$ cat src/rtl/imem_arb_pkg.sv
// Shared types and constants for the instruction-memory arbiter: response owner,
// fault codes and the response pipeline register layout.
package imem_arb_pkg;

    typedef enum logic [1:0] {
        OWN_NONE  = 2'd0,
        OWN_FETCH = 2'd1,
        OWN_LOAD  = 2'd2
    } owner_e;

    localparam logic [3:0] EXC_IMISALIGN = 4'd0;
    localparam logic [3:0] EXC_IACCESS   = 4'd1;
    localparam logic [3:0] EXC_LMISALIGN = 4'd4;
    localparam logic [3:0] EXC_LACCESS   = 4'd5;

    localparam logic [31:0] NOP_INSN = 32'h0000_0013;

    typedef struct packed {
        owner_e      owner;
        logic        fault;
        logic [3:0]  code;
        logic [63:0] addr;
    } rsp_t;

endpackage

$ cat src/rtl/imem_fault_chk.sv
// Combinational address check for one read port: flags misaligned or
// out-of-range byte addresses and selects the port's exception code.
module imem_fault_chk
    import imem_arb_pkg::*;
#(
    parameter int         MEM_WORDS     = 2048,
    parameter int         IDX_W         = $clog2(MEM_WORDS),
    parameter logic [3:0] MISALIGN_CODE = EXC_IMISALIGN,
    parameter logic [3:0] ACCESS_CODE   = EXC_IACCESS
) (
    input  logic [63:0] addr,
    output logic        fault,
    output logic [3:0]  code
);

    logic misaligned;
    logic out_of_range;

    // MEM_WORDS is a power of two, so any set bit above the index field is out of range.
    assign misaligned   = (addr[1:0] != 2'b00);
    assign out_of_range = (addr[63:IDX_W+2] != '0);

    always_comb begin
        fault = misaligned | out_of_range;
        code  = 4'd0;
        if (misaligned) begin
            code = MISALIGN_CODE;
        end else if (out_of_range) begin
            code = ACCESS_CODE;
        end
    end

endmodule

$ cat src/rtl/imem_arb.sv
// Single-port instruction memory arbiter: write > load > fetch, with fetch
// promoted above loads after STARVE_MAX consecutive denials; one-cycle read responses.
module imem_arb
    import imem_arb_pkg::*;
#(
    parameter int MEM_WORDS  = 2048,
    parameter int IDX_W      = $clog2(MEM_WORDS),
    parameter int STARVE_MAX = 2
) (
    input  logic             clk,
    input  logic             rst,

    input  logic             f_req,
    input  logic [63:0]      f_addr,
    output logic             f_gnt,
    output logic             f_rvalid,
    output logic [31:0]      f_rdata,
    output logic             f_exc_en,
    output logic [3:0]       f_exc_code,
    output logic [63:0]      f_exc_val,

    input  logic             l_req,
    input  logic [63:0]      l_addr,
    output logic             l_gnt,
    output logic             l_rvalid,
    output logic [31:0]      l_rdata,
    output logic             l_exc_en,
    output logic [3:0]       l_exc_code,
    output logic [63:0]      l_exc_val,

    input  logic             w_req,
    input  logic [IDX_W-1:0] w_idx,
    input  logic [31:0]      w_data,
    output logic             w_gnt,

    output logic             m_en,
    output logic             m_we,
    output logic [IDX_W-1:0] m_idx,
    output logic [31:0]      m_wdata,
    input  logic [31:0]      m_rdata
);

    localparam int CNT_W = $clog2(STARVE_MAX + 1);
    localparam logic [CNT_W-1:0] STARVE_LIM = CNT_W'(STARVE_MAX);

    logic [CNT_W-1:0] starve_q, starve_d;
    rsp_t             rsp_q, rsp_d;

    logic             promote;
    logic             f_fault, l_fault;
    logic [3:0]       f_code, l_code;
    logic             f_valid, l_valid;

    imem_fault_chk #(
        .MEM_WORDS     (MEM_WORDS),
        .IDX_W         (IDX_W),
        .MISALIGN_CODE (EXC_IMISALIGN),
        .ACCESS_CODE   (EXC_IACCESS)
    ) u_fetch_chk (
        .addr  (f_addr),
        .fault (f_fault),
        .code  (f_code)
    );

    imem_fault_chk #(
        .MEM_WORDS     (MEM_WORDS),
        .IDX_W         (IDX_W),
        .MISALIGN_CODE (EXC_LMISALIGN),
        .ACCESS_CODE   (EXC_LACCESS)
    ) u_load_chk (
        .addr  (l_addr),
        .fault (l_fault),
        .code  (l_code)
    );

    assign promote = (starve_q == STARVE_LIM);

    // Grants are gated by rst so nothing is accepted during the reset cycle.
    always_comb begin
        w_gnt = 1'b0;
        l_gnt = 1'b0;
        f_gnt = 1'b0;
        if (!rst) begin
            if (w_req) begin
                w_gnt = 1'b1;
            end else if (f_req && (promote || !l_req)) begin
                f_gnt = 1'b1;
            end else if (l_req) begin
                l_gnt = 1'b1;
            end
        end
    end

    // Counter saturates so a write blocking a promoted fetch cannot wrap it back to zero.
    always_comb begin
        starve_d = starve_q;
        if (f_gnt) begin
            starve_d = '0;
        end else if (f_req && !promote) begin
            starve_d = starve_q + 1'b1;
        end
    end

    always_comb begin
        rsp_d = '{owner: OWN_NONE, fault: 1'b0, code: 4'd0, addr: 64'd0};
        if (f_gnt) begin
            rsp_d = '{owner: OWN_FETCH, fault: f_fault, code: f_code, addr: f_addr};
        end else if (l_gnt) begin
            rsp_d = '{owner: OWN_LOAD, fault: l_fault, code: l_code, addr: l_addr};
        end
    end

    always_comb begin
        m_en    = w_gnt | (l_gnt & ~l_fault) | (f_gnt & ~f_fault);
        m_we    = w_gnt;
        m_wdata = w_data;
        m_idx   = f_addr[IDX_W+1:2];
        if (w_gnt) begin
            m_idx = w_idx;
        end else if (l_gnt) begin
            m_idx = l_addr[IDX_W+1:2];
        end
    end

    always_ff @(posedge clk) begin
        if (rst) begin
            starve_q <= '0;
            rsp_q    <= '{owner: OWN_NONE, fault: 1'b0, code: 4'd0, addr: 64'd0};
        end else begin
            starve_q <= starve_d;
            rsp_q    <= rsp_d;
        end
    end

    // Responses are masked during rst so a read in flight at reset never surfaces.
    always_comb begin
        f_valid    = !rst && (rsp_q.owner == OWN_FETCH);
        l_valid    = !rst && (rsp_q.owner == OWN_LOAD);

        f_rvalid   = f_valid;
        f_rdata    = (f_valid && !rsp_q.fault) ? m_rdata : NOP_INSN;
        f_exc_en   = f_valid && rsp_q.fault;
        f_exc_code = f_exc_en ? rsp_q.code : 4'd0;
        f_exc_val  = f_exc_en ? rsp_q.addr : 64'd0;

        l_rvalid   = l_valid;
        l_rdata    = (l_valid && !rsp_q.fault) ? m_rdata : 32'd0;
        l_exc_en   = l_valid && rsp_q.fault;
        l_exc_code = l_exc_en ? rsp_q.code : 4'd0;
        l_exc_val  = l_exc_en ? rsp_q.addr : 64'd0;
    end

endmodule

$ cat config.mk
export PLATFORM = ihp-sg13g2
export DESIGN_NAME = imem_arb
export DESIGN_NICKNAME = d
export VERILOG_FILES = /design/src/rtl/imem_arb_pkg.sv /design/src/rtl/imem_fault_chk.sv /design/src/rtl/imem_arb.sv
export SDC_FILE = /design/constraint.sdc
export NUM_CORES = 1
export LEC_CHECK = 0
export BUFFER_PORTS_ARGS = -buffer_cell sg13g2_buf_2
export CORE_UTILIZATION = 30
export DETAILED_ROUTE_END_ITERATION = 12
export PLACE_DENSITY = 0.72
export SLEW_MARGIN = 15
export SYNTH_ARGS = -nofsm -noshare
export SYNTH_HDL_FRONTEND = slang
export SYNTH_SLANG_ARGS = --single-unit
$ cat constraint.sdc
create_clock -name clk -period 3.5 [get_ports clk]
set_clock_uncertainty 0.2 [all_clocks]
set_input_delay 0.7 -clock clk [delete_from_list [all_inputs] [get_ports clk]]
set_output_delay 0.7 -clock clk [all_outputs]
set_load 0.03 [all_outputs]
$ cat ihp-sg13g2_excerpts/config.mk
# Excerpt of ihp-sg13g2/config.mk
# The design's config.mk overrides what is set with ?=.
export DONT_USE_CELLS += \
sg13g2_lgcp_1 \
sg13g2_sighold \
sg13g2_slgcp_1 \
sg13g2_dfrbp_2
export CORE_MARGIN ?= 17.5
export PLACE_DENSITY ?= 0.65
export MIN_ROUTING_LAYER    ?= Metal2
export MAX_ROUTING_LAYER    ?= Metal5
$ cat ihp-sg13g2_excerpts/tech.lef
# Excerpt of ihp-sg13g2/lef/sg13g2_tech.lef
LAYER Metal2
  TYPE ROUTING ;
  DIRECTION VERTICAL ;
  PITCH 0.48 ;
  WIDTH 0.20 ;
END Metal2
LAYER Metal3
  TYPE ROUTING ;
  DIRECTION HORIZONTAL ;
  PITCH 0.42 ;
  WIDTH 0.20 ;
END Metal3
LAYER Metal4
  TYPE ROUTING ;
  DIRECTION VERTICAL ;
  PITCH 0.48 ;
  WIDTH 0.20 ;
END Metal4
LAYER Metal5
  TYPE ROUTING ;
  DIRECTION HORIZONTAL ;
  PITCH 0.42 ;
  WIDTH 0.20 ;
END Metal5
# Excerpt of ihp-sg13g2/lef/sg13g2_stdcell.lef
SITE CoreSite
  CLASS CORE ;
  SIZE 0.48 BY 3.78 ;
END CoreSite
$ cat ihp-sg13g2_excerpts/setRC.tcl
# Excerpt of ihp-sg13g2/setRC.tcl
# kohm/um and pF/um, for estimates until the routed wires are extracted.
set_layer_rc -layer Metal2 -resistance 2.53519E-03 -capacitance 1.69121E-04
set_layer_rc -layer Metal3 -resistance 1.54329E-03 -capacitance 1.82832E-04
set_layer_rc -layer Metal4 -resistance 6.31424E-04 -capacitance 1.66454E-04
set_layer_rc -layer Metal5 -resistance 6.84051E-04 -capacitance 8.57431E-05
set_wire_rc -signal -resistance 2.07259E-03 -capacitance 1.73072E-04
set_wire_rc -clock -resistance 2.48603E-03 -capacitance 1.44812E-04
$ cat ihp-sg13g2_excerpts/cells.lib
/* Excerpt of the cell library that the flow read, with its values unchanged. Cells: for some kinds
   of gate, the type with the most instances after synthesis of the first run. Some cells of the
   worst setup path after synthesis of the first run are included. Some of that path's arcs have
   their delay table, in full. Other cells, attributes and tables are omitted. */
/* ihp-sg13g2/lib/sg13g2_stdcell_typ_1p20V_25C.lib */
library (sg13g2_stdcell_typ_1p20V_25C) {
  delay_model : table_lookup;
  capacitive_load_unit (1,pf);
  leakage_power_unit : "1pW";
  time_unit : "1ns";
  voltage_unit : "1V";
  nom_temperature : 25;
  nom_voltage : 1.2;
  operating_conditions (sg13g2_stdcell_typ_1p20V_25C) {
    process : 1;
    temperature : 25;
    voltage : 1.2;
  }
  lu_table_template (TIMING_DELAY_7x7ds1) {
    variable_1 : input_net_transition;
    variable_2 : total_output_net_capacitance;
  }
  cell (sg13g2_a22oi_1) {
    area : 10.8486;
    cell_leakage_power : 138.865;
    pin (Y) {
      direction : "output";
      function : "!((A1*A2)+(B1*B2))";
      max_capacitance : 0.3;
    }
    pin (A1) {
      direction : "input";
      capacitance : 0.00310361;
    }
    pin (A2) {
      direction : "input";
      capacitance : 0.00309569;
    }
    pin (B1) {
      direction : "input";
      capacitance : 0.00303787;
    }
    pin (B2) {
      direction : "input";
      capacitance : 0.00301539;
    }
  }
  cell (sg13g2_and2_1) {
    area : 9.072;
    cell_leakage_power : 137.61;
    pin (X) {
      direction : "output";
      function : "(A*B)";
      max_capacitance : 0.3;
    }
    pin (A) {
      direction : "input";
      capacitance : 0.00254256;
    }
    pin (B) {
      direction : "input";
      capacitance : 0.00253612;
    }
  }
  cell (sg13g2_buf_1) {
    area : 7.2576;
    cell_leakage_power : 110.317;
    pin (X) {
      direction : "output";
      function : "A";
      max_capacitance : 0.3;
    }
    pin (A) {
      direction : "input";
      capacitance : 0.00226339;
    }
  }
  cell (sg13g2_buf_2) {
    area : 9.072;
    pin (X) {
      direction : "output";
      function : "A";
      max_capacitance : 0.6;
      timing () {
        related_pin : "A";
        timing_sense : positive_unate;
        timing_type : combinational;
        cell_rise (TIMING_DELAY_7x7ds1) {
          index_1 ("0.0186, 0.0966, 0.174, 0.3294, 0.6408, 1.263, 2.5074");
          index_2 ("0.001, 0.0468, 0.078, 0.1296, 0.216, 0.36, 0.6");
          values ( \
            "0.0560683, 0.126202, 0.169967, 0.241918, 0.362315, 0.562233, 0.895548", \
            "0.0935084, 0.164723, 0.20844, 0.280341, 0.400506, 0.601202, 0.934418", \
            "0.117733, 0.190429, 0.234213, 0.306203, 0.42641, 0.626761, 0.960431", \
            "0.152792, 0.229717, 0.272788, 0.344359, 0.46425, 0.664215, 0.997503", \
            "0.200937, 0.287749, 0.330368, 0.401223, 0.520785, 0.719891, 1.05289", \
            "0.26609, 0.368462, 0.411913, 0.48229, 0.601108, 0.800279, 1.13212", \
            "0.354724, 0.48041, 0.528316, 0.600564, 0.719995, 0.917843, 1.24889" \
          );
        }
      }
    }
    pin (A) {
      direction : "input";
      capacitance : 0.00261926;
    }
  }
  cell (sg13g2_dfrbpq_1) {
    area : 48.9888;
    cell_leakage_power : 510.516;
    pin (Q) {
      direction : "output";
      function : "IQ";
      max_capacitance : 0.3;
    }
    pin (CLK) {
      direction : "input";
      capacitance : 0.00276968;
    }
    pin (D) {
      direction : "input";
      capacitance : 0.00141962;
    }
    pin (RESET_B) {
      direction : "input";
      capacitance : 0.00508666;
    }
    ff (IQ,IQN) {
      clear : "RESET_B'";
      clocked_on : "CLK";
      next_state : "D";
    }
  }
  cell (sg13g2_inv_1) {
    area : 5.4432;
    cell_leakage_power : 63.0032;
    pin (Y) {
      direction : "output";
      function : "!(A)";
      max_capacitance : 0.3;
    }
    pin (A) {
      direction : "input";
      capacitance : 0.00286745;
    }
  }
  cell (sg13g2_nor3_2) {
    area : 16.3296;
    pin (Y) {
      direction : "output";
      function : "!(A+B+C)";
      max_capacitance : 0.6;
      timing () {
        related_pin : "A";
        timing_sense : negative_unate;
        timing_type : combinational;
        cell_rise (TIMING_DELAY_7x7ds1) {
          index_1 ("0.0186, 0.0966, 0.174, 0.3294, 0.6408, 1.263, 2.5074");
          index_2 ("0.001, 0.0468, 0.078, 0.1296, 0.216, 0.36, 0.6");
          values ( \
            "0.0698204, 0.274513, 0.411829, 0.638429, 1.01783, 1.65016, 2.70379", \
            "0.0948904, 0.301871, 0.439684, 0.66699, 1.04692, 1.67923, 2.73304", \
            "0.109775, 0.323608, 0.461461, 0.688967, 1.06903, 1.70201, 2.75691", \
            "0.128533, 0.362803, 0.502901, 0.731004, 1.11134, 1.74478, 2.79978", \
            "0.149125, 0.428172, 0.57874, 0.814054, 1.19694, 1.83053, 2.88534", \
            "0.168562, 0.527175, 0.698296, 0.957682, 1.35908, 2.00138, 3.05584", \
            "0.199321, 0.666973, 0.881741, 1.18385, 1.63132, 2.31513, 3.39595" \
          );
        }
      }
    }
    pin (A) {
      direction : "input";
      capacitance : 0.00575969;
    }
    pin (B) {
      direction : "input";
      capacitance : 0.0057518;
    }
    pin (C) {
      direction : "input";
      capacitance : 0.00557185;
    }
  }
}
After elaboration in Yosys (flattened, before gate mapping)
Cells that the tools add are included.

word-level totals
  flip-flop bits (word level) = 73
  bits of input ports = 208
  output and inout bits = 252
  logic and storage cells = 59

cells by class
  add/subtract/negate cells = 1
  eq/ne operators = 3
  muxes and demuxes = 23
  bitwise gates (word level) = 8
  reduce and logical (&&, ||, !) cells = 18

operators with widths
  kind                                                                   count
  64-bit 2-to-1 mux                                                      2
  51-bit nonzero test                                                    2
  71-bit 2-to-1 mux                                                      1
  70-bit 2-to-1 mux                                                      1
  32-bit 2-to-1 mux                                                      2
  11-bit 2-to-1 mux                                                      2
  4-bit 2-to-1 mux                                                       4
  1-bit 2-to-1 mux                                                       10
  1-bit logical AND                                                      8
  2-bit equality test, second input constant                             2
  1-bit zero test                                                        4
  1-bit bitwise OR                                                       4
  2-bit nonzero test                                                     2
  3-bit 2-to-1 mux                                                       1
  2-bit by 1-bit adder with 2-bit output, second input constant          1
  1-bit bitwise AND                                                      2
  2-bit by 1-bit equality test with 1-bit output, second input constant  1
  1-bit inverter                                                         2
  2-bit OR reduction                                                     1
  1-bit logical OR                                                       1

Depth between registers and ports, before layout
Gate-level depths: netlist of the first run.

  depth after elaboration = 9
  mapped depth = 8
  depth with buffers taken out = 5

Modules after synthesis
Synthesis of the first run repeated with hierarchy kept, for this count alone.

second synthesis, totals
  cell total of the unflattened synthesis = 670
  area, all modules = 9224.4 um^2

modules (own cells, without submodules)
  module                         instances  cells an instance  area each (um^2)  sequential area each (um^2)
  imem_arb                       1          620                8611.1            3576.2
  imem_fault_chk at u_load_chk   1          25                 317.5             0.0
  imem_fault_chk at u_fetch_chk  1          25                 295.7             0.0

Worst setup path before layout of the first run
OpenSTA, ideal clock, no wires.

  path type = in2out
  start point = in rst
  end point = out l_exc_val[54]
  arrival = 1.564 ns
  data required time = 2.600 ns
  setup slack = 1.036 ns
  stages on the path = 5
  path buffers = 2
  path through = nor3_2 -> and2_1 -> buf_2 -> buf_1 -> and2_1

between the ends
  longest elaborated chain between the ends = 4

ends and longest elaborated chain
  what               RTL line         source
  start, declared    imem_arb.sv:11   input logic rst,
  1-bit zero test    imem_arb.sv:138  l_valid = !rst && (rsp_q.owner == OWN_LOAD);
  1-bit logical AND  imem_arb.sv:138
  1-bit logical AND  imem_arb.sv:148  l_exc_en = l_valid && rsp_q.fault;
  net l_exc_en       imem_arb.sv:27   output logic l_exc_en,
  64-bit 2-to-1 mux  imem_arb.sv:150  l_exc_val = l_exc_en ? rsp_q.addr : 64'd0;
  end, declared      imem_arb.sv:29   output logic [63:0] l_exc_val,

The timed path passes the listed nets, and every way through them passes these cells.

Worst setup path after layout of the first run
  start point = in rst
  end point = out m_idx[6]

between the ends
  longest elaborated chain between the ends = 3
  elaborated cells on any way between the ends = 4
  classes of those cells = mux: 4

ends and longest elaborated chain
  what                 RTL line         source
  1-bit 2-to-1 mux     imem_arb.sv:83   if (!rst) begin
  11-bit 2-to-1 mux    imem_arb.sv:120  end else if (l_gnt) begin
  11-bit 2-to-1 mux *  imem_arb.sv:118  if (w_gnt) begin
  end, declared        imem_arb.sv:38   output logic [IDX_W-1:0] m_idx,

Mark *: on every way between the ends. The rest lies on a longest branch, timed or not.

Cells and area after synthesis of the first run, for the excerpt's cell types
instances and area
  cell type         count  total area (um^2)
  and2_1            195    1769.0
  dfrbpq_1          71     3478.2
  inv_1             68     370.1
  a22oi_1           64     694.3
  buf_1             46     333.8
  buf_2             19     172.4
  nor3_2            2      32.7
  other types (24)  105    1451.5
  all cells         570    8302.1

Slew, load and delay along the worst setup path after synthesis of the first run
OpenSTA, ideal clock, no wires.

launch
  path type = in2out
  arrival at the input port = 0.7000 ns

arcs
  cell type  pins    transitions   input slew (ns)  fanout  output load (pF)  arc delay (ns)
  nor3_2     A to Y  fall to rise  0.0000           3       0.0349            0.2149
  and2_1     B to X  rise to rise  0.2500           1       0.0027            0.1431
  buf_2      A to X  rise to rise  0.0313           4       0.0107            0.0771
  buf_1      A to X  rise to rise  0.0343           10      0.0533            0.2056
  and2_1     B to X  rise to rise  0.2244           1       0.0300            0.2228

end of the path
  arrival = 1.5635 ns
  data required time = 2.6000 ns
  setup slack = 1.0365 ns

==> results.sh, run 1 <==
export IMPL_hold_path_class="flop to flop"
export IMPL_min_from="starve_q[1]"
export IMPL_fin_area_sq_mm=0.01282
export IMPL_antenna_found_initial=0
export IMPL_critPathLaunch="rst"
export IMPL_yosysTopAreaCell="dfrbpq_1"
export IMPL_drt_total_wl_mm=31.45
export IMPL_num_rows=43
export IMPL_start_util=0.3076
export IMPL_clkLatencyLatePin_ns=0.29
export IMPL_numCtsBuffers=17
export IMPL_die_width_um=201.4
export IMPL_drc_errors=0
export IMPL_rsz0062_at_grt="no"
export IMPL_grt_pass1_vias=5567
export IMPL_fp_coreArea_sq_mm=0.02699
export IMPL_grt_pass1_wl_mm=43.29
export IMPL_ys_ff_latch=71
export IMPL_setup_violations=0
export IMPL_synth_common_cells="195 x and2_1, 71 x dfrbpq_1, 68 x inv_1"
export IMPL_portBuffers=391
export IMPL_drt_pass1_iterations=4
export IMPL_worstMarginPinSlew_ns=0.3424
export IMPL_r2r_start="starve_q[1]"
export IMPL_clock_sinks=71
export IMPL_h_tree_depth=4
export IMPL_grt_overflow=0
export IMPL_path_clk_slew_ns=0.03
export IMPL_ir_drop_mv=2.008
export IMPL_drv_fanout=1
export IMPL_routedWlPerCell_um=30.36
export IMPL_grt_max_degree=17
export IMPL_fin_crit_sh=0.8218
export IMPL_layout_drive_gt1_share=0.4093
export IMPL_worstSetupPathType="input port to primary output"
export IMPL_n_tap_cell=0
export IMPL_fillerInstances=1691
export IMPL_via_per_inst=5.137
export IMPL_synth_cell_type_count=31
export IMPL_nets=1237
export IMPL_postSynthAreaPerCell_sq_um=14.57
export IMPL_hold_viol=0
export IMPL_cts_resized=0
export IMPL_ys_seq_area_frac=0.4190
export IMPL_place_hpwl_mm=27.57
export IMPL_p_per_area_mw_per_mm2=183.4
export IMPL_ys_warn_count=1
export IMPL_placed_area_sq_mm=0.01202
export IMPL_r2r_slack_ns=1.40
export IMPL_max_cap_violations=0
export IMPL_cts_buffer_depth=2
export IMPL_start_kind="input port"
export IMPL_ys_flop_type="dfrbpq_1"
export IMPL_max_freq_mhz=347.7
export IMPL_ys_top_cells_by_area="dfrbpq_1 42%, and2_1 21%, a22oi_1 8.4%, mux2_1 4.8%, inv_1 4.5%"
export IMPL_grt_usage=0.09871
export IMPL_finalCriticalPeriod_ns=2.876
export IMPL_cts_tree="done"
export IMPL_diodes=0
export IMPL_violations="fanout limit"
export IMPL_antenna_left=0
export IMPL_report_final_slew_viol_count=0
export IMPL_status="finished with violations"
export IMPL_maxSlewHeadroom=0.8634
export IMPL_crit_arrival_ns=1.98
export IMPL_synth_top_area_frac=0.4190
export IMPL_crit_required_ns=2.60
export IMPL_crit_fanout=8
export IMPL_multi_input_area_sq_mm=0.003678
export IMPL_cts_setup_buffers=0
export IMPL_die_h_um=201.4
export IMPL_area_growth_pct=54.36
export IMPL_regArea_sq_mm=0.003478
export IMPL_cts_hold_buf=0
export IMPL_synth_cells=570
export IMPL_die_area_sq_mm=0.04055
export IMPL_crit_path_end_kind="primary output"
export IMPL_synth_most_common_cell="and2_1"
export IMPL_syn_area_sq_mm=0.008305
export IMPL_final_util=0.4749
export IMPL_routabilityCongestion=0.6079
export IMPL_root_buffer="buf_8"
export IMPL_p_leak_nw=963.3
export IMPL_num_vias=5322
export IMPL_io_pins=460
export IMPL_dr_first_iter_drc_count=267
export IMPL_setup_tns_ns=0
## logic make-up (layout without fill, tap and decap cells)
kind of cell    count (synthesis)  in the layout  synth area share
flops                          71             71            0.4190
other cells                     2             75          0.001748
xor+xnor                        1              1          0.001748
mux                            22             22           0.04808
simple gates                  256            256            0.3005
buf+inv                       147            540            0.1366
compound gates                 71             71           0.09237
## stage by stage
stage	hold WS [ns]	cells	total power [W]	worst slack, ns
after global routing	0.1388	1036	0.002428	0.5134
final	0.1160	1036	0.002351	0.6237
after detailed placement	0.1029	1010	0.001376	0.6438
after CTS	0.1130	1036	0.002372	0.6235
after floorplan	0.07188	643	0.001285	1.036
after global placement	0.08668	1010	0.001373	0.6659
## per-layer routing
layer   track usage  wire length [um]
Metal4     0.004522               936
Metal3       0.1540             13730
Metal2       0.2461             16780
Metal5            0                 0
## cell type report
| type | count | area share |
|---|---|---|
| clock buffers | 17 | 0.05846 |
| clock inverters | 9 | 0.003822 |
| inverters | 68 | 0.02887 |
| multi-input cells | 350 | 0.2869 |
| flip-flops and latches | 71 | 0.2713 |
| tie cells | 75 | 0.04246 |
| repair buffers | 446 | 0.3081 |
## path summary, 6_finish.rpt
| path | cells after the start | endpoint |
|---|---|---|
| worst min register to register | 1 | rsp_q[70] |
| worst max register to register | 10 | rsp_q[23] |
| worst max-delay path | 8 | m_idx[6] |
| worst min-delay path | 1 | rsp_q[70] |
## power breakdown
part	switching, W	total (W)	internal (W)
combinational	0.000118	0.000215	0.0000968
clock	0.000290	0.000981	0.000691
sequential	0.0000125	0.00116	0.00114
total	0.000420	0.00235	0.00193
## registers in the layout (all words and copies together) (netlist names)
register  cells
rsp_q        69
starve_q      2
## cells in the final DEF (no fill, tap or decap), types with 4 or more instances in the layout
| master | n |
|---|---|
| buf_2 | 393 |
| and2_1 | 195 |
| inv_1 | 77 |
| dfrbpq_1 | 71 |
| tiehi | 71 |
| a22oi_1 | 64 |
| buf_1 | 53 |
| mux2_1 | 22 |
| nor4_1 | 17 |
| buf_16 | 16 |
| nor4_2 | 9 |
| nand2_1 | 5 |
| nand3_1 | 5 |
| nand2b_1 | 4 |
| nand4_1 | 4 |
| nor3_1 | 4 |
| tielo | 4 |
## worst max-delay path, cell delays in order
cell     delay (ns)
buf_2          0.09
nor2_2         0.10
nand2_2        0.08
a21oi_1        0.29
buf_1          0.27
mux2_1         0.21
mux2_1         0.12
buf_2          0.11
(Power assumes the default switching activity.)
==> run 2: changes to the inputs <==
clock period = 2.7 ns   (was 3.5 ns; I/O delays follow)
==> results.sh, run 2 (synthesis gave the netlist of run 1 again) <==
export IMPL_setup_violations=0
export IMPL_maxSlewHeadroom=0.8620
export IMPL_clkLatencyLatePin_ns=0.30
export IMPL_report_final_slew_viol_count=0
export IMPL_largest_reg_flops=69
export IMPL_diodes=0
export IMPL_crit_fanout=8
export IMPL_place_hpwl_mm=27.59
export IMPL_drt_pass1_iterations=4
export IMPL_status="finished with violations"
export IMPL_cts_hold_buf=0
export IMPL_numCtsBuffers=17
export IMPL_final_common_cell="buf_2"
export IMPL_layout_drive_gt1_share=0.4128
export IMPL_portBuffers=391
export IMPL_grt_usage=0.09902
export IMPL_routabilityCongestion=0.6027
export IMPL_reg2reg_depth=8
export IMPL_worstMarginPinSlew_ns=0.3460
export IMPL_die_area_sq_mm=0.04055
export IMPL_grt_max_degree=17
export IMPL_antenna_left=0
export IMPL_fin_crit_sh=0.9309
export IMPL_top_regs="rsp_q x69, starve_q x2"
export IMPL_hold_viol=0
export IMPL_violations="fanout limit"
export IMPL_start_kind="input port"
export IMPL_hold_path_class="flop to flop"
export IMPL_final_setup_worst_slack_ns=0.1865
export IMPL_root_buffer="buf_8"
export IMPL_fp_coreArea_sq_mm=0.02699
export IMPL_drv_fanout=1
export IMPL_crit_path_end_kind="primary output"
export IMPL_p_leak_nw=955.7
export IMPL_path_clk_slew_ns=0.03
export IMPL_cts_setup_buffers=0
export IMPL_final_cell_mix="398 x buf_2, 195 x and2_1, 77 x inv_1, 71 x dfrbpq_1, 71 x tiehi"
export IMPL_dr_first_iter_drc_count=276
export IMPL_drt_total_wl_mm=31.60
export IMPL_cts_buffer_depth=2
export IMPL_routedWlPerCell_um=30.27
export IMPL_crit_arrival_ns=1.77
export IMPL_crit_required_ns=1.96
export IMPL_clock_sinks=71
export IMPL_worstSetupPathType="input port to primary output"
export IMPL_fillerInstances=1693
export IMPL_cts_resized=0
export IMPL_post_place_ws_ns=0.1871
export IMPL_drc_errors=0
export IMPL_grt_pass1_wl_mm=43.28
export IMPL_via_per_inst=5.258
export IMPL_start_util=0.3076
export IMPL_fin_area_sq_mm=0.01292
export IMPL_die_h_um=201.4
export IMPL_num_vias=5489
export IMPL_finalCriticalPeriod_ns=2.514
export IMPL_largest_register="rsp_q"
export IMPL_setup_tns_ns=0
export IMPL_grt_pass1_vias=5505
export IMPL_h_tree_depth=4
export IMPL_nets=1245
export IMPL_rsz0062_at_grt="no"
export IMPL_p_per_area_mw_per_mm2=237.3
export IMPL_hold_slack_ns=0.1054
export IMPL_area_growth_pct=55.56
export IMPL_n_tap_cell=0
export IMPL_max_cap_violations=0
export IMPL_ir_drop_mv=3.413
export IMPL_cts_tree="done"
export IMPL_die_width_um=201.4
export IMPL_final_util=0.4786
export IMPL_num_rows=43
export IMPL_worst_hold_path_num_cells=1
export IMPL_max_freq_mhz=397.8
export IMPL_io_pins=460
export IMPL_placed_area_sq_mm=0.01212
export IMPL_grt_overflow=0
export IMPL_antenna_found_initial=0
run 2: area by class of cell:
| type | instances | area [sq um] | area share |
|---|---|---|---|
| Tie cell | 75 | 544.3 | 0.04213 |
| Clock buffer | 17 | 749.3 | 0.05801 |
| Multi-Input combinational cell | 350 | 3678 | 0.2847 |
| Clock inverter | 9 | 48.99 | 0.003792 |
| Inverter | 68 | 370.1 | 0.02865 |
| Timing Repair Buffer | 454 | 4050 | 0.3135 |
| Sequential cell | 71 | 3478 | 0.2692 |
run 2: stage by stage:
step / cells / power, W
5_1_grt: 1044 / 0.003168
3_3_place_gp: 1017 / 0.001783
4_1_cts: 1044 / 0.003085
2_1_floorplan: 643 / 0.001666
3_5_place_dp: 1018 / 0.001787
6_report: 1044 / 0.003066
run 2: worst paths after layout:
| kind | startpoint | endpoint | slack (ns) |
|---|---|---|---|
| worst max-delay path | rst | m_idx[4] | 0.19 |
| worst min-delay path | starve_q[1] | rsp_q[70] | 0.11 |
| worst max register to register | starve_q[0] | rsp_q[56] | 0.88 |
| worst min register to register | starve_q[1] | rsp_q[70] | 0.11 |
run 2: routing by layer:
layer / routed length, um / track usage
Metal3: 14130 / 0.1565
Metal2: 16550 / 0.2467
Metal5: 0 / 0
Metal4: 920 / 0.002096
run 2: critical path, stage by stage:
cell and delay, ns:
buf_2 0.10, nor2_2 0.10, nand2_2 0.08, a21oi_1 0.29, buf_2 0.22, mux2_1 0.20
mux2_1 0.13, buf_2 0.12
run 2: power breakdown:
group,switching [W],internal [W]
Sequential,0.0000160,0.00148
Clock,0.000390,0.000896
Combinational,0.000155,0.000127
==> run 3: changes to the inputs <==
CORE_MARGIN = 22   (was default)
PLACE_DENSITY = 0.7   (was 0.72)
SYNTH_HIERARCHICAL = 1   (was default)
==> results.sh, run 3 <==
export IMPL_ys_seq_area_frac=0.3877
export IMPL_layout_drive_gt1_share=0.3822
export IMPL_worstMarginPinSlew_ns=0.2973
export IMPL_setup_violations=0
export IMPL_fp_coreArea_sq_mm=0.03046
export IMPL_grt_pass1_wl_mm=49.51
export IMPL_largest_reg_flops=71
export IMPL_crit_fanout=2
export IMPL_num_rows=46
export IMPL_diodes=0
export IMPL_hold_path_class="flop to flop"
export IMPL_finalCriticalPeriod_ns=2.494
export IMPL_start_kind="input port"
export IMPL_synth_xor_area_frac=0.001574
export IMPL_via_per_inst=5.146
export IMPL_largest_register="rsp_q"
export IMPL_clock_sinks=73
export IMPL_dr_wl_metal3_mm=15.35
export IMPL_area_growth_pct=45.93
export IMPL_routabilityCongestion=0.6114
export IMPL_dp_cells=1122
export IMPL_synth_simple_area_share=0.3621
export IMPL_crit_path_end_kind="primary output"
export IMPL_rsz0062_at_grt="no"
export IMPL_grt_max_degree=17
export IMPL_syn_area_sq_mm=0.009224
export IMPL_drc_errors=0
export IMPL_max_freq_mhz=401.0
export IMPL_routed_wl_metal4_mm=1.294
export IMPL_grt_overflow=0
export IMPL_synth_compound_area_share=0.06983
export IMPL_p_leak_nw=1134
export IMPL_n_tap_cell=0
export IMPL_hold_slack_ns=0.1731
export IMPL_ys_top_cells_by_area="dfrbpq_1 39%, and2_1 19%, buf_8 7.2%, o21ai_1 6.9%, nand2_1 6.7%"
export IMPL_synth_common_cells="198 x and2_1, 85 x nand2_1, 75 x inv_1"
export IMPL_path_clk_slew_ns=0.03
export IMPL_die_h_um=219.4
export IMPL_synth_cells=670
export IMPL_grt_usage=0.09725
export IMPL_io_pins=460
export IMPL_numCtsBuffers=17
export IMPL_root_buffer="buf_8"
export IMPL_crit_arrival_ns=1.75
export IMPL_violations="fanout limit"
export IMPL_portBuffers=395
export IMPL_hold_viol=0
export IMPL_clkLatencyLatePin_ns=0.29
export IMPL_ys_warn_count=5
export IMPL_nets=1349
export IMPL_postSynthAreaPerCell_sq_um=13.77
export IMPL_die_width_um=219.4
export IMPL_report_final_slew_viol_count=0
export IMPL_h_tree_depth=4
export IMPL_synth_most_common_cell="and2_1"
export IMPL_start_util=0.3028
export IMPL_routedWlPerCell_um=31.77
export IMPL_fin_crit_sh=0.9235
export IMPL_final_cell_mix="398 x buf_2, 198 x and2_1, 85 x nand2_1, 82 x inv_1"
export IMPL_antenna_found_initial=0
export IMPL_cts_setup_buffers=0
export IMPL_worstSetupPathType="input port to primary output"
export IMPL_final_common_cell="buf_2"
export IMPL_top_regs="rsp_q x71, starve_q x2"
export IMPL_metal2_length_mm=19.76
export IMPL_drt_pass1_iterations=4
export IMPL_ys_flop_type="dfrbpq_1"
export IMPL_cts_buffer_depth=2
export IMPL_synth_cell_type_count=30
export IMPL_final_util=0.4419
export IMPL_crit_required_ns=1.96
export IMPL_die_area_sq_mm=0.04811
export IMPL_num_vias=5897
export IMPL_grt_pass1_vias=5890
export IMPL_ys_ff_latch=73
export IMPL_max_cap_violations=0
export IMPL_yosysTopAreaCell="dfrbpq_1"
export IMPL_synth_comb_area_leader="simple AND/OR/NAND/NOR gates"
export IMPL_muxShareOfSynthArea=0
export IMPL_dr_first_iter_drc_count=304
export IMPL_setup_tns_ns=0
export IMPL_place_hpwl_mm=32.34
export IMPL_antenna_left=0
export IMPL_drt_total_wl_mm=36.41
export IMPL_cts_tree="done"
export IMPL_p_per_area_mw_per_mm2=230.2
export IMPL_maxSlewHeadroom=0.8814
export IMPL_status="finished with violations"
export IMPL_ir_drop_mv=9.945
export IMPL_stdcell_count=1146
export IMPL_synth_top_area_frac=0.3877
export IMPL_drv_fanout=1
## run 3: cell count changes in the layout (fill, tap and decap cells not counted), sizes merged, moves of 8 or more
cell and change:
mux2 -22, nand2 +79, nand3 +22, a22oi -64, o21ai +68, inv +8
## run 3: logic make-up after synthesis
| kind of cell | Yosys count |
|---|---|
| simple gates | 362 |
| buf+inv | 160 |
| flops | 73 |
| compound gates | 71 |
| other cells | 3 |
| xor+xnor | 1 |
## run 3: layer usage
layer,track usage,up-vias,share of wire
Metal1,-,2971,-
Metal2,0.2515,2771,0.54
Metal3,0.1480,155,0.42
Metal4,0.001568,0,0.036
Metal5,0,-,0
## run 3: layout make-up
type / count / area (sq um)
clock inverters: 7 / 38.10
repair buffers: 459 / 4077
fillers: 1991 / 17000
inverters: 78 / 444.5
multi-input cells: 434 / 4010
clock buffers: 17 / 749.3
flip-flops and latches: 73 / 3576
tie cells: 78 / 566.1
## run 3: power breakdown
part           total [W]  internal (W)  switching, W
Clock            0.00127      0.000893      0.000378
Combinational   0.000284      0.000119      0.000165
Sequential       0.00154       0.00152     0.0000190
## run 3: path summary, 6_finish.rpt
kind,startpoint,endpoint,slack (ns),cells past startpoint
setup / recovery,f_addr[32],m_en,0.21,9
hold / removal,starve_q[0],starve_q[0],0.17,2
hold reg to reg,starve_q[0],starve_q[0],0.17,2
setup reg to reg,starve_q[0],rsp_q[28],0.89,9
## run 3: repair_timing
item	in CTS	in global routing
hold buffers	0	0
setup endpoints to repair	0	1
resized for setup	0	1
## run 3: worst max-delay path, stage by stage
cell and delay (ns):
buf_2 0.06, nor4_1 0.28, nand3_1 0.16, nor4_2 0.26
nand2_1 0.10, inv_1 0.06, nand4_1 0.10, nand3_1 0.06
buf_2 0.13
## run 3: per-stage QoR
step	total power (W)	area, sq um	worst slack [ns]
global placement	0.001833	12660	0.05194
global route	0.003204	13460	0.01511
CTS	0.003125	13450	0.05004
detailed placement	0.001837	12660	0.05494
floorplan	0.001712	9769	0.6301
finish	0.003099	13460	0.2065
